[src/rtl/button_pkg.sv]
// button_pkg: shared FSM state encoding and counter sizing for button event logic.
package button_pkg;
    typedef enum logic [1:0] {IDLE, DOWN, HELD} state_t;
    function automatic int cnt_width(int a, int b);
        return $clog2((a > b ? a : b) + 1);
    endfunction
endpackage

[src/rtl/sync_ff.sv]
// sync_ff: multi-stage flop synchronizer for an asynchronous single-bit level.
module sync_ff #(
    parameter int Stages = 2
) (
    input  logic clock,
    input  logic reset_n,
    input  logic d,
    output logic q
);
    logic [Stages-1:0] ff;
    always_ff @(posedge clock) begin
        if (!reset_n) ff <= '0;
        else ff <= (ff << 1) | Stages'(d);
    end
    assign q = ff[Stages-1];
endmodule

[src/rtl/button_events.sv]
// button_events: turns a debounced button level into press, release, long-press and auto-repeat pulses.
module button_events
    import button_pkg::*;
#(
    parameter int LongPress    = 1000,
    parameter int RepeatPeriod = 250,
    parameter bit Inverted     = 1'b0
) (
    input  logic clock,
    input  logic reset_n,
    input  logic sigin,
    output logic held,
    output logic press,
    output logic release_pulse,
    output logic long_press,
    output logic repeat_pulse
);
    localparam int CntW = cnt_width(LongPress, RepeatPeriod);
    localparam logic [CntW-1:0] LongM1 = CntW'(LongPress - 1);
    localparam logic [CntW-1:0] RepM1 = RepeatPeriod > 0 ? CntW'(RepeatPeriod - 1) : '0;
    if (LongPress < 2) begin : g_bad_long_press
        $error("button_events: LongPress must be at least 2");
    end
    state_t state;
    logic [CntW-1:0] cnt;
    logic lvl;
    sync_ff #(.Stages(2)) u_sync (
        .clock  (clock),
        .reset_n(reset_n),
        .d      (sigin ^ Inverted),
        .q      (lvl)
    );
    // A low level always wins, so a pulse due in the release cycle is dropped.
    always_ff @(posedge clock) begin
        if (!reset_n) begin
            state         <= IDLE;
            cnt           <= '0;
            held          <= 1'b0;
            press         <= 1'b0;
            release_pulse <= 1'b0;
            long_press    <= 1'b0;
            repeat_pulse  <= 1'b0;
        end else begin
            held          <= lvl;
            press         <= 1'b0;
            release_pulse <= 1'b0;
            long_press    <= 1'b0;
            repeat_pulse  <= 1'b0;
            case (state)
                IDLE: if (lvl) begin
                    press <= 1'b1;
                    cnt   <= LongM1;
                    state <= DOWN;
                end
                DOWN: if (!lvl) begin
                    release_pulse <= 1'b1;
                    state         <= IDLE;
                end else if (cnt == '0) begin
                    long_press <= 1'b1;
                    cnt        <= RepM1;
                    state      <= HELD;
                end else cnt <= cnt - 1'b1;
                HELD: if (!lvl) begin
                    release_pulse <= 1'b1;
                    state         <= IDLE;
                end else if (RepeatPeriod > 0) begin
                    repeat_pulse <= cnt == '0;
                    cnt          <= cnt == '0 ? RepM1 : cnt - 1'b1;
                end
                default: state <= IDLE;
            endcase
        end
    end
endmodule

[config.mk]
export PLATFORM = ihp-sg13g2
export DESIGN_NAME = button_events
export DESIGN_NICKNAME = d
export VERILOG_FILES = /design/src/rtl/button_pkg.sv /design/src/rtl/sync_ff.sv /design/src/rtl/button_events.sv
export SDC_FILE = /design/constraint.sdc
export NUM_CORES = 1
export LEC_CHECK = 0
export BUFFER_PORTS_ARGS = -buffer_cell sg13g2_buf_2
export CAP_MARGIN = 10
export CELL_PAD_IN_SITES_DETAIL_PLACEMENT = 0
export CELL_PAD_IN_SITES_GLOBAL_PLACEMENT = 2
export CORE_ASPECT_RATIO = 0.8
export CORE_MARGIN = 20
export CORE_UTILIZATION = 30
export DETAILED_ROUTE_END_ITERATION = 16
export GPL_TIMING_DRIVEN = 0
export HOLD_SLACK_MARGIN = 0.1
export PLACE_DENSITY = 0.62
export SYNTH_ARGS = -nofsm -noshare
export SYNTH_HDL_FRONTEND = slang
export SYNTH_SLANG_ARGS = --single-unit
[constraint.sdc]
create_clock -name clock -period 1.4 [get_ports clock]
set_input_delay 0.07 -clock clock [delete_from_list [all_inputs] [get_ports clock]]
set_output_delay 0.07 -clock clock [all_outputs]
set_load 0.05 [all_outputs]
[ihp-sg13g2_excerpts/config.mk]
# Excerpt of ihp-sg13g2/config.mk
# The design's config.mk overrides what is set with ?=.
export DONT_USE_CELLS += \
sg13g2_lgcp_1 \
sg13g2_sighold \
sg13g2_slgcp_1 \
sg13g2_dfrbp_2
export IO_PLACER_V ?= Metal2
export IO_PLACER_H ?= Metal3
export MIN_ROUTING_LAYER    ?= Metal2
export MAX_ROUTING_LAYER    ?= Metal5
[ihp-sg13g2_excerpts/tech.lef]
# Excerpt of ihp-sg13g2/lef/sg13g2_tech.lef
LAYER Metal1
  TYPE ROUTING ;
  DIRECTION HORIZONTAL ;
  PITCH 0.42 ;
  WIDTH 0.16 ;
END Metal1
LAYER Metal2
  TYPE ROUTING ;
  DIRECTION VERTICAL ;
  PITCH 0.48 ;
  WIDTH 0.20 ;
END Metal2
LAYER Metal3
  TYPE ROUTING ;
  DIRECTION HORIZONTAL ;
  PITCH 0.42 ;
  WIDTH 0.20 ;
END Metal3
LAYER Metal4
  TYPE ROUTING ;
  DIRECTION VERTICAL ;
  PITCH 0.48 ;
  WIDTH 0.20 ;
END Metal4
LAYER Metal5
  TYPE ROUTING ;
  DIRECTION HORIZONTAL ;
  PITCH 0.42 ;
  WIDTH 0.20 ;
END Metal5
# Excerpt of ihp-sg13g2/lef/sg13g2_stdcell.lef
SITE CoreSite
  CLASS CORE ;
  SIZE 0.48 BY 3.78 ;
END CoreSite
[ihp-sg13g2_excerpts/setRC.tcl]
# Excerpt of ihp-sg13g2/setRC.tcl
# Resistance in kohm and capacitance in pF, per um of wire. Final timing uses extracted values instead.
set_layer_rc -layer Metal2 -resistance 2.53519E-03 -capacitance 1.69121E-04
set_layer_rc -layer Metal3 -resistance 1.54329E-03 -capacitance 1.82832E-04
set_layer_rc -layer Metal4 -resistance 6.31424E-04 -capacitance 1.66454E-04
set_layer_rc -layer Metal5 -resistance 6.84051E-04 -capacitance 8.57431E-05
set_wire_rc -signal -resistance 2.07259E-03 -capacitance 1.73072E-04
set_wire_rc -clock -resistance 2.48603E-03 -capacitance 1.44812E-04
[ihp-sg13g2_excerpts/cells.lib]
/* Excerpt of the cell library that the flow read, with its values unchanged. It holds, for a
   selection of cell families, the type with the most instances after synthesis (run 1). Some cells
   of the worst setup path after layout (run 1) are included. Delay tables are given for some arcs
   of that path, cut to the rows and columns near its slews and loads. Further tables are examples,
   with their first few index points only. Other cells, attributes and tables are omitted. */
/* ihp-sg13g2/lib/sg13g2_stdcell_typ_1p20V_25C.lib */
library (sg13g2_stdcell_typ_1p20V_25C) {
  delay_model : table_lookup;
  capacitive_load_unit (1,pf);
  leakage_power_unit : "1pW";
  time_unit : "1ns";
  voltage_unit : "1V";
  nom_temperature : 25;
  nom_voltage : 1.2;
  operating_conditions (sg13g2_stdcell_typ_1p20V_25C) {
    process : 1;
    temperature : 25;
    voltage : 1.2;
  }
  lu_table_template (TIMING_DELAY_7x7ds1) {
    variable_1 : input_net_transition;
    variable_2 : total_output_net_capacitance;
  }
  power_lut_template (passive_POWER_7x1ds1) {
    variable_1 : input_transition_time;
  }
  cell (sg13g2_a21oi_1) {
    area : 9.072;
    cell_leakage_power : 114.477;
    pin (Y) {
      direction : "output";
      function : "!((A1*A2)+B1)";
      timing () {
        related_pin : "A1";
        timing_sense : negative_unate;
        timing_type : combinational;
        cell_rise (TIMING_DELAY_7x7ds1) {
          index_1 ("0.0186, 0.0966, 0.174");
          index_2 ("0.001, 0.0234");
          values ( \
            "0.0469102, 0.178703", \
            "0.0726478, 0.211162", \
            "0.0867366, 0.238452" \
          );
        }
      }
    }
    pin (A1) {
      direction : "input";
      capacitance : 0.00301392;
      rise_capacitance : 0.00298592;
      fall_capacitance : 0.00304192;
    }
    pin (A2) {
      direction : "input";
      capacitance : 0.00304949;
      rise_capacitance : 0.00309582;
      fall_capacitance : 0.00300316;
    }
    pin (B1) {
      direction : "input";
      capacitance : 0.00287829;
      rise_capacitance : 0.0029488;
      fall_capacitance : 0.00280779;
    }
  }
  cell (sg13g2_buf_1) {
    area : 7.2576;
    pin (X) {
      direction : "output";
      function : "A";
      timing () {
        related_pin : "A";
        timing_sense : positive_unate;
        timing_type : combinational;
        cell_rise (TIMING_DELAY_7x7ds1) {
          index_1 ("0.0186, 0.0966, 0.174");
          index_2 ("0.001, 0.0234, 0.039");
          values ( \
            "0.0497009, 0.115315, 0.158891", \
            "0.0829743, 0.149228, 0.192875", \
            "0.103788, 0.170779, 0.214343" \
          );
        }
      }
    }
    pin (A) {
      direction : "input";
      capacitance : 0.00226339;
      rise_capacitance : 0.00229273;
      fall_capacitance : 0.00223405;
    }
  }
  cell (sg13g2_dfrbpq_1) {
    area : 48.9888;
    cell_leakage_power : 510.516;
    pin (Q) {
      direction : "output";
      function : "IQ";
      timing () {
        related_pin : "CLK";
        timing_sense : non_unate;
        timing_type : rising_edge;
        cell_rise (TIMING_DELAY_7x7ds1) {
          index_1 ("0.0186, 0.0966, 0.174");
          index_2 ("0.001, 0.0234, 0.039");
          values ( \
            "0.156312, 0.221556, 0.264872", \
            "0.193883, 0.259702, 0.303134", \
            "0.219552, 0.28525, 0.328671" \
          );
        }
      }
    }
    pin (CLK) {
      direction : "input";
      capacitance : 0.00276968;
      rise_capacitance : 0.00296935;
      fall_capacitance : 0.00253673;
      internal_power () {
        rise_power (passive_POWER_7x1ds1) {
          index_1 ("0.0186, 0.0966, 0.174");
          values ( \
            "0.0110468, 0.0106605, 0.0106869" \
          );
        }
      }
    }
    pin (D) {
      direction : "input";
      capacitance : 0.00141962;
      rise_capacitance : 0.00140953;
      fall_capacitance : 0.00142972;
    }
    pin (RESET_B) {
      direction : "input";
      capacitance : 0.00508666;
      rise_capacitance : 0.00509659;
      fall_capacitance : 0.00507838;
    }
    ff (IQ,IQN) {
      clear : "RESET_B'";
      clocked_on : "CLK";
      next_state : "D";
    }
  }
  cell (sg13g2_inv_1) {
    area : 5.4432;
    cell_leakage_power : 63.0032;
    pin (Y) {
      direction : "output";
      function : "!(A)";
    }
    pin (A) {
      direction : "input";
      capacitance : 0.00286745;
      rise_capacitance : 0.0029192;
      fall_capacitance : 0.00281571;
    }
  }
  cell (sg13g2_nand2_1) {
    area : 7.2576;
    cell_leakage_power : 81.2456;
    pin (Y) {
      direction : "output";
      function : "!(A*B)";
    }
    pin (A) {
      direction : "input";
      capacitance : 0.00288593;
      rise_capacitance : 0.00292764;
      fall_capacitance : 0.00284422;
    }
    pin (B) {
      direction : "input";
      capacitance : 0.00297812;
      rise_capacitance : 0.00309603;
      fall_capacitance : 0.0028602;
    }
  }
  cell (sg13g2_nand2b_1) {
    area : 9.072;
    pin (Y) {
      direction : "output";
      function : "!(!A_N*B)";
      timing () {
        related_pin : "A_N";
        timing_sense : positive_unate;
        timing_type : combinational;
        cell_fall (TIMING_DELAY_7x7ds1) {
          index_1 ("0.0966, 0.174, 0.3294");
          index_2 ("0.001, 0.0234");
          values ( \
            "0.0948581, 0.191487", \
            "0.11484, 0.211766", \
            "0.142651, 0.240671" \
          );
        }
      }
    }
    pin (A_N) {
      direction : "input";
      capacitance : 0.00224218;
      rise_capacitance : 0.0022721;
      fall_capacitance : 0.00221226;
    }
    pin (B) {
      direction : "input";
      capacitance : 0.00302537;
      rise_capacitance : 0.00314371;
      fall_capacitance : 0.00290704;
    }
  }
  cell (sg13g2_nand4_1) {
    area : 10.8864;
    pin (Y) {
      direction : "output";
      function : "!(A*B*C*D)";
      timing () {
        related_pin : "B";
        timing_sense : negative_unate;
        timing_type : combinational;
        cell_fall (TIMING_DELAY_7x7ds1) {
          index_1 ("0.0186, 0.0966, 0.174");
          index_2 ("0.001, 0.0234, 0.039");
          values ( \
            "0.0712232, 0.249198, 0.371532", \
            "0.0971045, 0.281225, 0.404159", \
            "0.115536, 0.311595, 0.435433" \
          );
        }
      }
    }
    pin (A) {
      direction : "input";
      capacitance : 0.00287103;
      rise_capacitance : 0.00290247;
      fall_capacitance : 0.00283958;
    }
    pin (B) {
      direction : "input";
      capacitance : 0.00301034;
      rise_capacitance : 0.00310698;
      fall_capacitance : 0.00291369;
    }
    pin (C) {
      direction : "input";
      capacitance : 0.00302907;
      rise_capacitance : 0.00313842;
      fall_capacitance : 0.00291972;
    }
    pin (D) {
      direction : "input";
      capacitance : 0.00299934;
      rise_capacitance : 0.00312127;
      fall_capacitance : 0.00287742;
    }
  }
}
Use of the excerpt's cells after synthesis (run 1)

Cells by type:

| library cell     | number | total area (sq um) |
|---|---|---|
| dfrbpq_1         | 19     | 930.8 |
| a21oi_1          | 10     | 90.7 |
| nand2_1          | 7      | 50.8 |
| inv_1            | 7      | 38.1 |
| nand4_1          | 4      | 43.5 |
| nand2b_1         | 2      | 18.1 |
| buf_1            | 1      | 7.3 |
| other types (18) | 40     | 446.3 |
| all cells        | 90     | 1,625.7 |

Worst setup path after layout (run 1), arc by arc

Extracted parasitics: loads include the wires, and delays are computed at the effective capacitance, not at the whole load.

Path kind: reg2reg
Clock arrival at the launching flip-flop: 0.1848 ns

Arc by arc:

| library cell | arc      | edges        | wire delay to the input (ns) | slew at the input (ns) | load capacitance (pF) | arc delay (ns) | output arrival (ns) |
|---|---|---|---|---|---|---|---|
| dfrbpq_1     | CLK to Q | rise to rise | 0.0000                       | 0.0383                 | 0.0179                | 0.2150         | 0.3998 |
| buf_1        | A to X   | rise to rise | 0.0003                       | 0.0805                 | 0.0136                | 0.1131         | 0.5131 |
| buf_1        | A to X   | rise to rise | 0.0001                       | 0.0643                 | 0.0349                | 0.1671         | 0.6804 |
| nand4_1      | B to Y   | rise to fall | 0.0002                       | 0.1475                 | 0.0160                | 0.2375         | 0.9181 |
| nand2b_1     | A_N to Y | fall to fall | 0.0001                       | 0.2104                 | 0.0040                | 0.1342         | 1.0524 |
| a21oi_1      | A1 to Y  | fall to rise | 0.0000                       | 0.0489                 | 0.0041                | 0.0754         | 1.1278 |

Arrival time: 1.1279 ns
Data required time: 1.4555 ns
Slack: 0.3276 ns

==> results of run 1 <==
-- stage by stage --
stage               cell area [um2]  utilization, %  hold slack [ps]  setup WS (ps)
finish                         1960            39.5              263            328
global route                   1960            39.5              285            176
CTS                            1960            39.5              264            321
detailed placement             1830            37.0              229            332
global placement               1820            36.7              226            348
floorplan                      1760               -              157            512
-- registers in the layout, indices dropped and copies added, names as in the netlist --
signal / count
repeat_pulse: 1
held: 1
state: 2
u_sync.ff: 2
release_pulse: 1
press: 1
long_press: 1
cnt: 10
-- logic make-up after synthesis --
kind of cell | after synthesis | share of synthesized area [%]
DFF | 19 | 57.3
buffers and inverters | 8 | 2.79
muxes | 1 | 1.12
AOI/OAI and AO/OA | 17 | 10.0
and+or+nand+nor | 40 | 24.8
other | 1 | 0.446
xor gates and xnor gates | 4 | 3.57
-- metal layers --
layer | GRT usage [%] | wire length, um | up-vias
Metal5 | 0 | 0 | -
Metal4 | 0 | 5 | 0
Metal3 | 5.78 | 1310 | 2
Metal2 | 6.46 | 1170 | 293
Metal1 | - | - | 380
-- worst max-delay path by stage --
stage | cells after the start | slack, ps | to | startpoint
floorplan | 4 | 510 | cnt[8] | cnt[0]
global placement | 4 | 350 | state[1] | cnt[0]
detailed placement | 5 | 330 | cnt[4] | u_sync.ff[1]
CTS | 5 | 320 | cnt[4] | u_sync.ff[1]
global route | 5 | 180 | cnt[4] | u_sync.ff[1]
finish | 5 | 330 | cnt[2] | u_sync.ff[1]
-- area by class of cell --
class,count,area share (%)
buffer,1,0.370
clock buffer,5,3.70
clock inverter,1,0.278
inverter,7,1.94
multi-input combinational,62,32.7
sequential,19,47.5
tie,19,7.03
timing repair buffer,12,6.48
-- power by group through the flow --
stage               Sequential [uW]  Clock [uW]  Combinational [uW]
finish                          778         249                87.8
global route                    779         283                99.0
CTS                             778         261                88.1
detailed placement              786           0                82.7
global placement                787           0                81.6
floorplan                       786           0                60.5
-- placed cells by master, fill, tap and decap left out, types with 5 or more instances in the layout --
master and instances:
o21ai_1 5, a21oi_1 10, buf_2 7, dfrbpq_1 19, inv_1 8, tiehi 19, nor2_1 6, buf_4 5
nand2_1 7, and2_1 5
==> flow_summary.yaml, run 1 <==
run_status:
  outcome: "finished clean"
final_layout:
  nets: 130
  drive_gt1_share_pct: 13.5
  fillers: 331
  area_delta_synth_final_pct: 20.6
  final_cells: 126
  antenna_cells: 0
  multiInputGateArea_um2: 642
  seq_area_um2: 931
timing:
  slew_violations: 0
  fin_crit_sh_pct: 76.6
  tns_ps: 0
  fmax_mhz: 933
  slew_headroom_pct: 89.6
  worst_pin_slew_ps: 261
  min_period_ps: 1070
  skew_ps: 3.32
  drv_fanout: 0
  hold_viol: 0
  grt_setup_unrepaired: "no"
  setup_viol: 0
floorplanning:
  dieWidth_um: 122
  initial_core_util_pct: 32.7
  core_region_area_mm2: 0.00496
  rows: 16
  nWellTaps: 0
  dieArea_mm2: 0.0129
  die_h_um: 106
  num_io_pins: 8
cts:
  hold_buffers: 3
  cts_resized: 0
  cts_setup_buffers: 0
  path_clk_slew_ps: 40
  cts_sinks: 19
  cts_max_level: 2
  root_buffer: "buf_4"
  cts_buffer_depth: 2
  worstSkewPairLatency_ps: 190
  cts_tree: "built"
  cts_buffers: 5
setup_path:
  required_ps: 1460
  slowest_delay_ps: 240
  reg2reg_slack_ps: 330
  path_cells: "buf_1 > buf_1 > nand4_1 > nand2b_1 > a21oi_1"
  r2r_start: "u_sync.ff[1]"
  crit_path_frequent_cell: "buf_1"
  critPathMaxFanout: 8
  endpoint_kind: "flop"
  cp_top_family: "simple AND/OR/NAND/NOR gates"
  ff2ff_path_depth: 5
  start_kind: "flop"
  arrival_ps: 1130
  critPathKind: "flop to flop"
  rr_endpoint: "cnt[2]"
  crit_buf_inv: 2
  slowest_stage: "nand4_1"
synth:
  synth.top_cell.area_share_pct: 57.3
  synth.distinct_cells: 25
  synth-seq-cells: 19
  postSynthAreaPerCell_um2: 18.1
  synth-seq-area-share_pct: 57.3
  synth_warnings: 1
  synth_common_cells: "19 x dfrbpq_1, 10 x a21oi_1, 7 x inv_1, 7 x nand2_1, 6 x nor2_1"
  synthCells: 90
  synth_top_cell_by_area: "dfrbpq_1"
  yosys.cell_count.top_type: "dfrbpq_1"
  synthFlopType: "dfrbpq_1"
  synthesis.area_mm2: 0.00163
  synth_area_leaders: "dfrbpq_1 57%, a21oi_1 5.6%, nand2_1 3.1%"
job:
  drv_cap: 0
drt:
  route.detailed.drc: 0
  routedWlPerCell_um: 19.7
  via_count: 675
  firstDrtPassIters: 4
  drt.antenna.violating_nets: 0
  drt_wl_total_um: 2490
  avgViaCountPerCell: 5.36
  drt_iter0_drc: 20
placed_design:
  dp.cells: 117
  port_buffers: 7
  globalplace.congestion: 0.471
  dp_hpwl_um: 1890
global_route:
  antenna_found_initial: 0
  grt_usage_pct: 3.05
  grt_max_degree: 9
  overflow: 0
  grt_pass1_wl_um: 4120
  grt_pass1_vias: 720
min_path:
  min_delay_path_depth: 1
  hp-class: "flop to flop"
  whs_endpoint: "u_sync.ff[1]"
  min_from: "u_sync.ff[0]"
pwr:
  power.density_mw_per_mm2: 568
  p_switching_uw: 181
  swShare_pct: 16.3
  vdd_drop_max_v: 0.00607
  seq_power_share_pct: 69.8
  combPwrFrac_pct: 7.9
  total_power_uw: 1110
  clkPwrFrac_pct: 22.3
  leakage_uw: 0.193
  p_int_uw: 933
Note: power is estimated with default switching activity, not from simulation.
==> run 2: changes to the inputs <==
- ABC_AREA: default -> 1
- PLACE_DENSITY: 0.62 -> 0.67
- clock period: 1.4 -> 0.9 ns (I/O delays scaled with it)
==> run 2 against run 1 <==
  * The flow now finishes with violations (negative setup slack)
  * Synthesized area down 3.5%
  * Clock power is 62% higher
  * Register-to-register slack worse by 340 ps
  * Worst setup slack worse by 340 ps
  * Combinational power grew 92%
  * Synthesized cell count grew 6.7%
  * Hold slack worse by 82 ps
  * Critical path depth rose by 2
  * First-iteration DRC count rose by 5.0%
  * Count of clock-buffer cells in the layout did not move
==> flow_summary.yaml, run 2 <==
synth:
  synthFlopType: "dfrbpq_1"
  postSynthAreaPerCell_um2: 16.3
  synth-simple-area-share_pct: 23.9
  synth_warnings: 1
  synth-seq-cells: 19
  synth-seq-area-share_pct: 59.3
  synth_compound_area_share_pct: 9.25
  synth_comb_area_leader: "simple AND/OR/NAND/NOR gates"
  synth_common_cells: "19 x dfrbpq_1, 15 x inv_1, 14 x nand2_1"
  yosys.cell_count.top_type: "dfrbpq_1"
  synth_xor_area_share_pct: 1.85
  synth_area_leaders: "dfrbpq_1 59%, nand2_1 6.5%, a21oi_1 5.2%"
  synth.distinct_cells: 17
  synth_top_cell_by_area: "dfrbpq_1"
  synthesis.area_mm2: 0.00157
  synthCells: 96
  synthMuxAreaShare_pct: 0
  synth.top_cell.area_share_pct: 59.3
placed_design:
  port_buffers: 7
  dp.cells: 121
  globalplace.congestion: 0.473
  dp_hpwl_um: 1610
setup_path:
  arrival_ps: 980
  crit_buf_inv: 1
  slowest_stage: "dfrbpq_2"
  cp_top_family: "simple AND/OR/NAND/NOR gates"
  path_cells: "nor2_2 > nand2_2 > nor2_2 > buf_1 > nand2_2 > o21ai_1 > a21oi_1"
  required_ps: 960
  critPathKind: "flop to flop"
  endpoint_kind: "flop"
  slowest_delay_ps: 190
  start_kind: "flop"
  critPathMaxFanout: 6
timing:
  drv_fanout: 0
  hold_viol: 0
  min_period_ps: 915
  slew_violations: 0
  slew_headroom_pct: 92.3
  worst_pin_slew_ps: 193
  grt_setup_unrepaired: "yes"
  fmax_mhz: 1090
  setup_ws_ps: -15.2
  setup_viol: 4
  skew_ps: 2.90
  fin_crit_sh_pct: 102
global_route:
  grt_pass1_wl_um: 4180
  grt_max_degree: 9
  antenna_found_initial: 0
  grt_usage_pct: 3.18
  grt_pass1_vias: 763
  overflow: 0
cts:
  cts_max_level: 2
  cts_buffers: 5
  cts_sinks: 19
  worstSkewPairLatency_ps: 190
  path_clk_slew_ps: 40
  cts_tree: "built"
  cts_buffer_depth: 2
  root_buffer: "buf_4"
final_layout:
  final_cell_mix: "19 x tiehi, 14 x buf_1, 13 x dfrbpq_1"
  largest_reg_flops: 10
  antenna_cells: 0
  largest_register: "cnt"
  post-route-util_pct: 42.9
  final_common_cell: "tiehi"
  reg_top3: "cnt: 10 flops, state: 2 flops, u_sync.ff: 2 flops"
  area_delta_synth_final_pct: 33.2
  drive_gt1_share_pct: 27.9
  nets: 151
  final_cells: 147
drt:
  drt-metal2-wl_um: 1410
  wl_metal3_um: 1140
  routedWlPerCell_um: 17.4
  via_count: 686
  avgViaCountPerCell: 4.67
  drt_iter0_drc: 21
  firstDrtPassIters: 3
  drt_wl_total_um: 2560
  route.detailed.drc: 0
  routed-wl-metal4_um: 20
  drt.antenna.violating_nets: 0
floorplanning:
  dieWidth_um: 121
  die_h_um: 105
  rows: 16
  dieArea_mm2: 0.0127
  initial_core_util_pct: 32.2
  nWellTaps: 0
  core_region_area_mm2: 0.00488
  num_io_pins: 8
run_status:
  outcome: "finished with violations"
  violations: "negative setup slack"
pwr:
  vdd_drop_max_v: 0.00627
  power.density_mw_per_mm2: 851
  leakage_uw: 0.179
job:
  drv_cap: 0
min_path:
  hp-class: "input pin to flop"
[run 2: cell types whose count changed after synthesis, moves of 2 or more]
cell and delta:
nor4_2 -2, nand2_1 +7, nor2_1 +5, xor2_1 -3
nand3_1 -4, inv_1 +8, nand4_1 -3, o21ai_1 +2
and3_1 -2, nor2_2 +5, nor4_1 +2, and2_1 -5
[run 2: area by class of cell]
class	instances	area [um2]
fill	319	2790
sequential	19	942
multi-input combinational	61	595
timing repair buffer	27	249
tie	19	138
inverter	15	88.9
clock buffer	5	72.6
clock inverter	1	5.44
[run 2: worst paths after layout]
path | startpoint | endpoint | slack, ps | cells past startpoint
min reg2reg | u_sync.ff[0] | u_sync.ff[1] | 260 | 2
max reg2reg | cnt[0] | cnt[2] | -20 | 7
max | cnt[0] | cnt[2] | -20 | 7
min | reset_n | cnt[5] | 180 | 3
[run 2: where the power goes]
group	switching (uW)	internal, uW	total, uW
Sequential	16.8	1190	1210
Clock	195	208	403
Combinational	97.4	71.5	169
Total	309	1470	1780
[run 2: worst reg2reg max path, stage delays in order (launching register included)]
cell and delay (ps):
dfrbpq_2 190, nor2_2 80, nand2_2 70, nor2_2 80
buf_1 100, nand2_2 110, o21ai_1 70, a21oi_1 80
[run 2: through the flow]
stage | TNS [ps] | worst slack, ps | cell area, um2 | total power [uW] | hold slack [ps]
2_1_floorplan | 0 | 15.7 | 1700 | 1300 | 124
3_3_place_gp | -679 | -109 | 1760 | 1330 | 196
3_5_place_dp | -733 | -115 | 1760 | 1330 | 196
4_1_cts | -151 | -55.9 | 2010 | 1770 | 170
5_1_grt | -1040 | -117 | 2090 | 1860 | 212
6_report | -53.3 | -15.2 | 2090 | 1780 | 181
[run 2: timing repair]
| item | 4_1_cts | 5_1_grt |
|---|---|---|
| setup endpoints to repair | 12 | 13 |
| hold buffers | 4 | 0 |
| pin swaps | 6 | 6 |
| endpoints found under the hold margin | 5 | 0 |
| resized for setup | 9 | 12 |
| setup buffers | 11 | 7 |
[run 2: kinds of logic after synthesis]
| group | after synthesis |
|---|---|
| flip-flops | 19 |
| AND/OR/NAND/NOR | 43 |
| XOR/XNOR | 2 |
| buffers and inverters | 15 |
| AO/OA/AOI/OAI | 16 |
| other | 1 |
[run 2: routing by layer]
metal | vias to the layer above | share of wire, % | global-route usage, %
Metal5 | - | 0 | 0
Metal2 | 278 | 55 | 7.06
Metal3 | 2 | 44 | 5.77
Metal4 | 0 | 0.78 | 0
Metal1 | 406 | - | -
==> run 3: changes to the inputs <==
- ABC_AREA: 1 -> default
- CORE_MARGIN: 20 -> 17
- PLACE_DENSITY: 0.67 -> 0.65
- clock period: 0.9 -> 0.8 ns (I/O delays scaled with it)
==> run 3 against run 2 <==
  * The run still ends with negative setup slack unresolved
  * Sequential power rose by 13%
  * Critical path depth decreased by 2
  * Total power is 16% higher
  * Via count rose by 12%
  * Global-route usage is 0.43 points higher
  * Clock power grew 16%
  * Hold slack lost 95 ps
  * Sequential cell count is the same
  * Count of clock-buffer cells in the layout increased by 2
  * Wire length increased by 7.6%
  * Highest routed layer unchanged
==> flow_summary.yaml, run 3 (synthesized netlist as in run 1, its figures left out) <==
run_status:
  outcome: "finished with violations"
  violations: "negative setup slack"
placed_design:
  globalplace.congestion: 0.453
  dp.cells: 117
  dp_hpwl_um: 1840
  dp_slack_ps: -255
  port_buffers: 7
drt:
  firstDrtPassIters: 4
  drt_iter0_drc: 97
  drt_wl_total_um: 2760
  drt.antenna.violating_nets: 0
  drt-metal2-wl_um: 1480
  route.detailed.drc: 0
  wl_metal3_um: 1240
  via_count: 768
  routed.top_layer: "Metal4"
  routed-wl-metal4_um: 44
  routedWlPerCell_um: 18.6
  avgViaCountPerCell: 5.19
floorplanning:
  initial_core_util_pct: 32.9
  num_io_pins: 8
  core_region_area_mm2: 0.00494
  dieWidth_um: 116
  die_h_um: 99.8
  rows: 16
  nWellTaps: 0
  dieArea_mm2: 0.0116
setup_path:
  path_cells: "nor3_2 > nand4_1 > buf_2 > mux2_1 > a21oi_2"
  crit_buf_inv: 1
  critPathKind: "flop to flop"
  rr_endpoint: "cnt[8]"
  ff2ff_path_depth: 5
  endpoint_kind: "flop"
  cp_top_family: "simple AND/OR/NAND/NOR gates"
  slowest_stage: "dfrbpq_2"
  reg2reg_slack_ps: -130
  slowest_delay_ps: 210
  start_kind: "flop"
  required_ps: 860
  critPathMaxFanout: 4
  path_depth: 5
  r2r_start: "cnt[1]"
  arrival_ps: 990
timing:
  drv_fanout: 0
  skew_ps: 3.91
  grt_setup_unrepaired: "yes"
  setup_ws_ps: -126
  worst_pin_slew_ps: 191
  setup_viol: 13
  min_period_ps: 926
  hold_slack_ps: 86.6
  hold_viol: 0
  slew_violations: 0
  tns_ps: -999
  fin_crit_sh_pct: 116
  slew_headroom_pct: 92.4
  fmax_mhz: 1080
global_route:
  antenna_found_initial: 0
  overflow: 0
  grt_pass1_vias: 769
  grt_max_degree: 9
  grt_usage_pct: 3.61
  grt_pass1_wl_um: 4330
min_path:
  min_delay_path_depth: 3
  whs_endpoint: "state[0]"
  hp-class: "input pin to flop"
  min_from: "reset_n"
pwr:
  leakage_uw: 0.178
  vdd_drop_max_v: 0.00980
  power.density_mw_per_mm2: 919
cts:
  path_clk_slew_ps: 40
  worstSkewPairLatency_ps: 190
  cts_buffers: 5
  cts_sinks: 19
  cts_tree: "built"
  root_buffer: "buf_4"
  cts_max_level: 2
  cts_buffer_depth: 2
final_layout:
  reg_top3: "cnt: 10 flops, state: 2 flops, u_sync.ff: 2 flops"
  largest_register: "cnt"
  final_cells: 148
  final_cell_mix: "19 x tiehi, 18 x buf_1, 10 x dfrbpq_2, 10 x buf_2, 9 x dfrbpq_1"
  antenna_cells: 0
  area_delta_synth_final_pct: 38.3
  fillers: 307
  drive_gt1_share_pct: 27.7
  final_common_cell: "tiehi"
  nets: 150
  largest_reg_flops: 10
job:
  drv_cap: 0
## run 3: worst max path at each step
stage	start	to
after floorplan	cnt[2]	cnt[8]
after global placement	cnt[0]	state[1]
after detailed placement	cnt[0]	state[1]
after CTS	cnt[4]	cnt[8]
after global routing	cnt[1]	cnt[8]
final	cnt[1]	cnt[8]
## run 3: per-stage QoR
stage,total power (uW),utilization [%],area [um2]
global placement,1520,37.0,1830
detailed placement,1520,37.3,1840
global route,2150,45.6,2250
finish,2070,45.6,2250
CTS,2050,42.5,2100
floorplan,1480,-,1760
## run 3: worst min-delay path, stage by stage
cell and delay [ps]:
buf_2 80, nand2_1 80, nor3_1 50
## run 3: final cells by class
type	count	area [um2]	share of cell area [%]
timing repair buffer	32	332	14.8
clock buffer	7	87.1	3.87
inverter	7	38.1	1.69
multi-input combinational	62	675	30.0
clock inverter	1	5.44	0.242
sequential	19	949	42.2
tie	19	138	6.13
buffer	1	23.6	1.05
## run 3: layer usage
layer	up-vias	global-route usage, %
Metal5	-	0
Metal4	0	0
Metal3	11	5.91
Metal2	335	9.02
Metal1	422	-
## run 3: repair_timing
action                                  4_1_cts  5_1_grt
pin swaps                                     9       11
endpoints found under the setup margin       15       14
setup buffers                                 6       13
resized for setup                            11       11
hold endpoints to repair                      6        0
hold buffers                                  4        0
## run 3: where the power goes
part / switching [uW] / total (uW) / internal (uW)
sequential: 22.9 / 1370 / 1350
combinational: 119 / 228 / 109
clock: 208 / 469 / 261
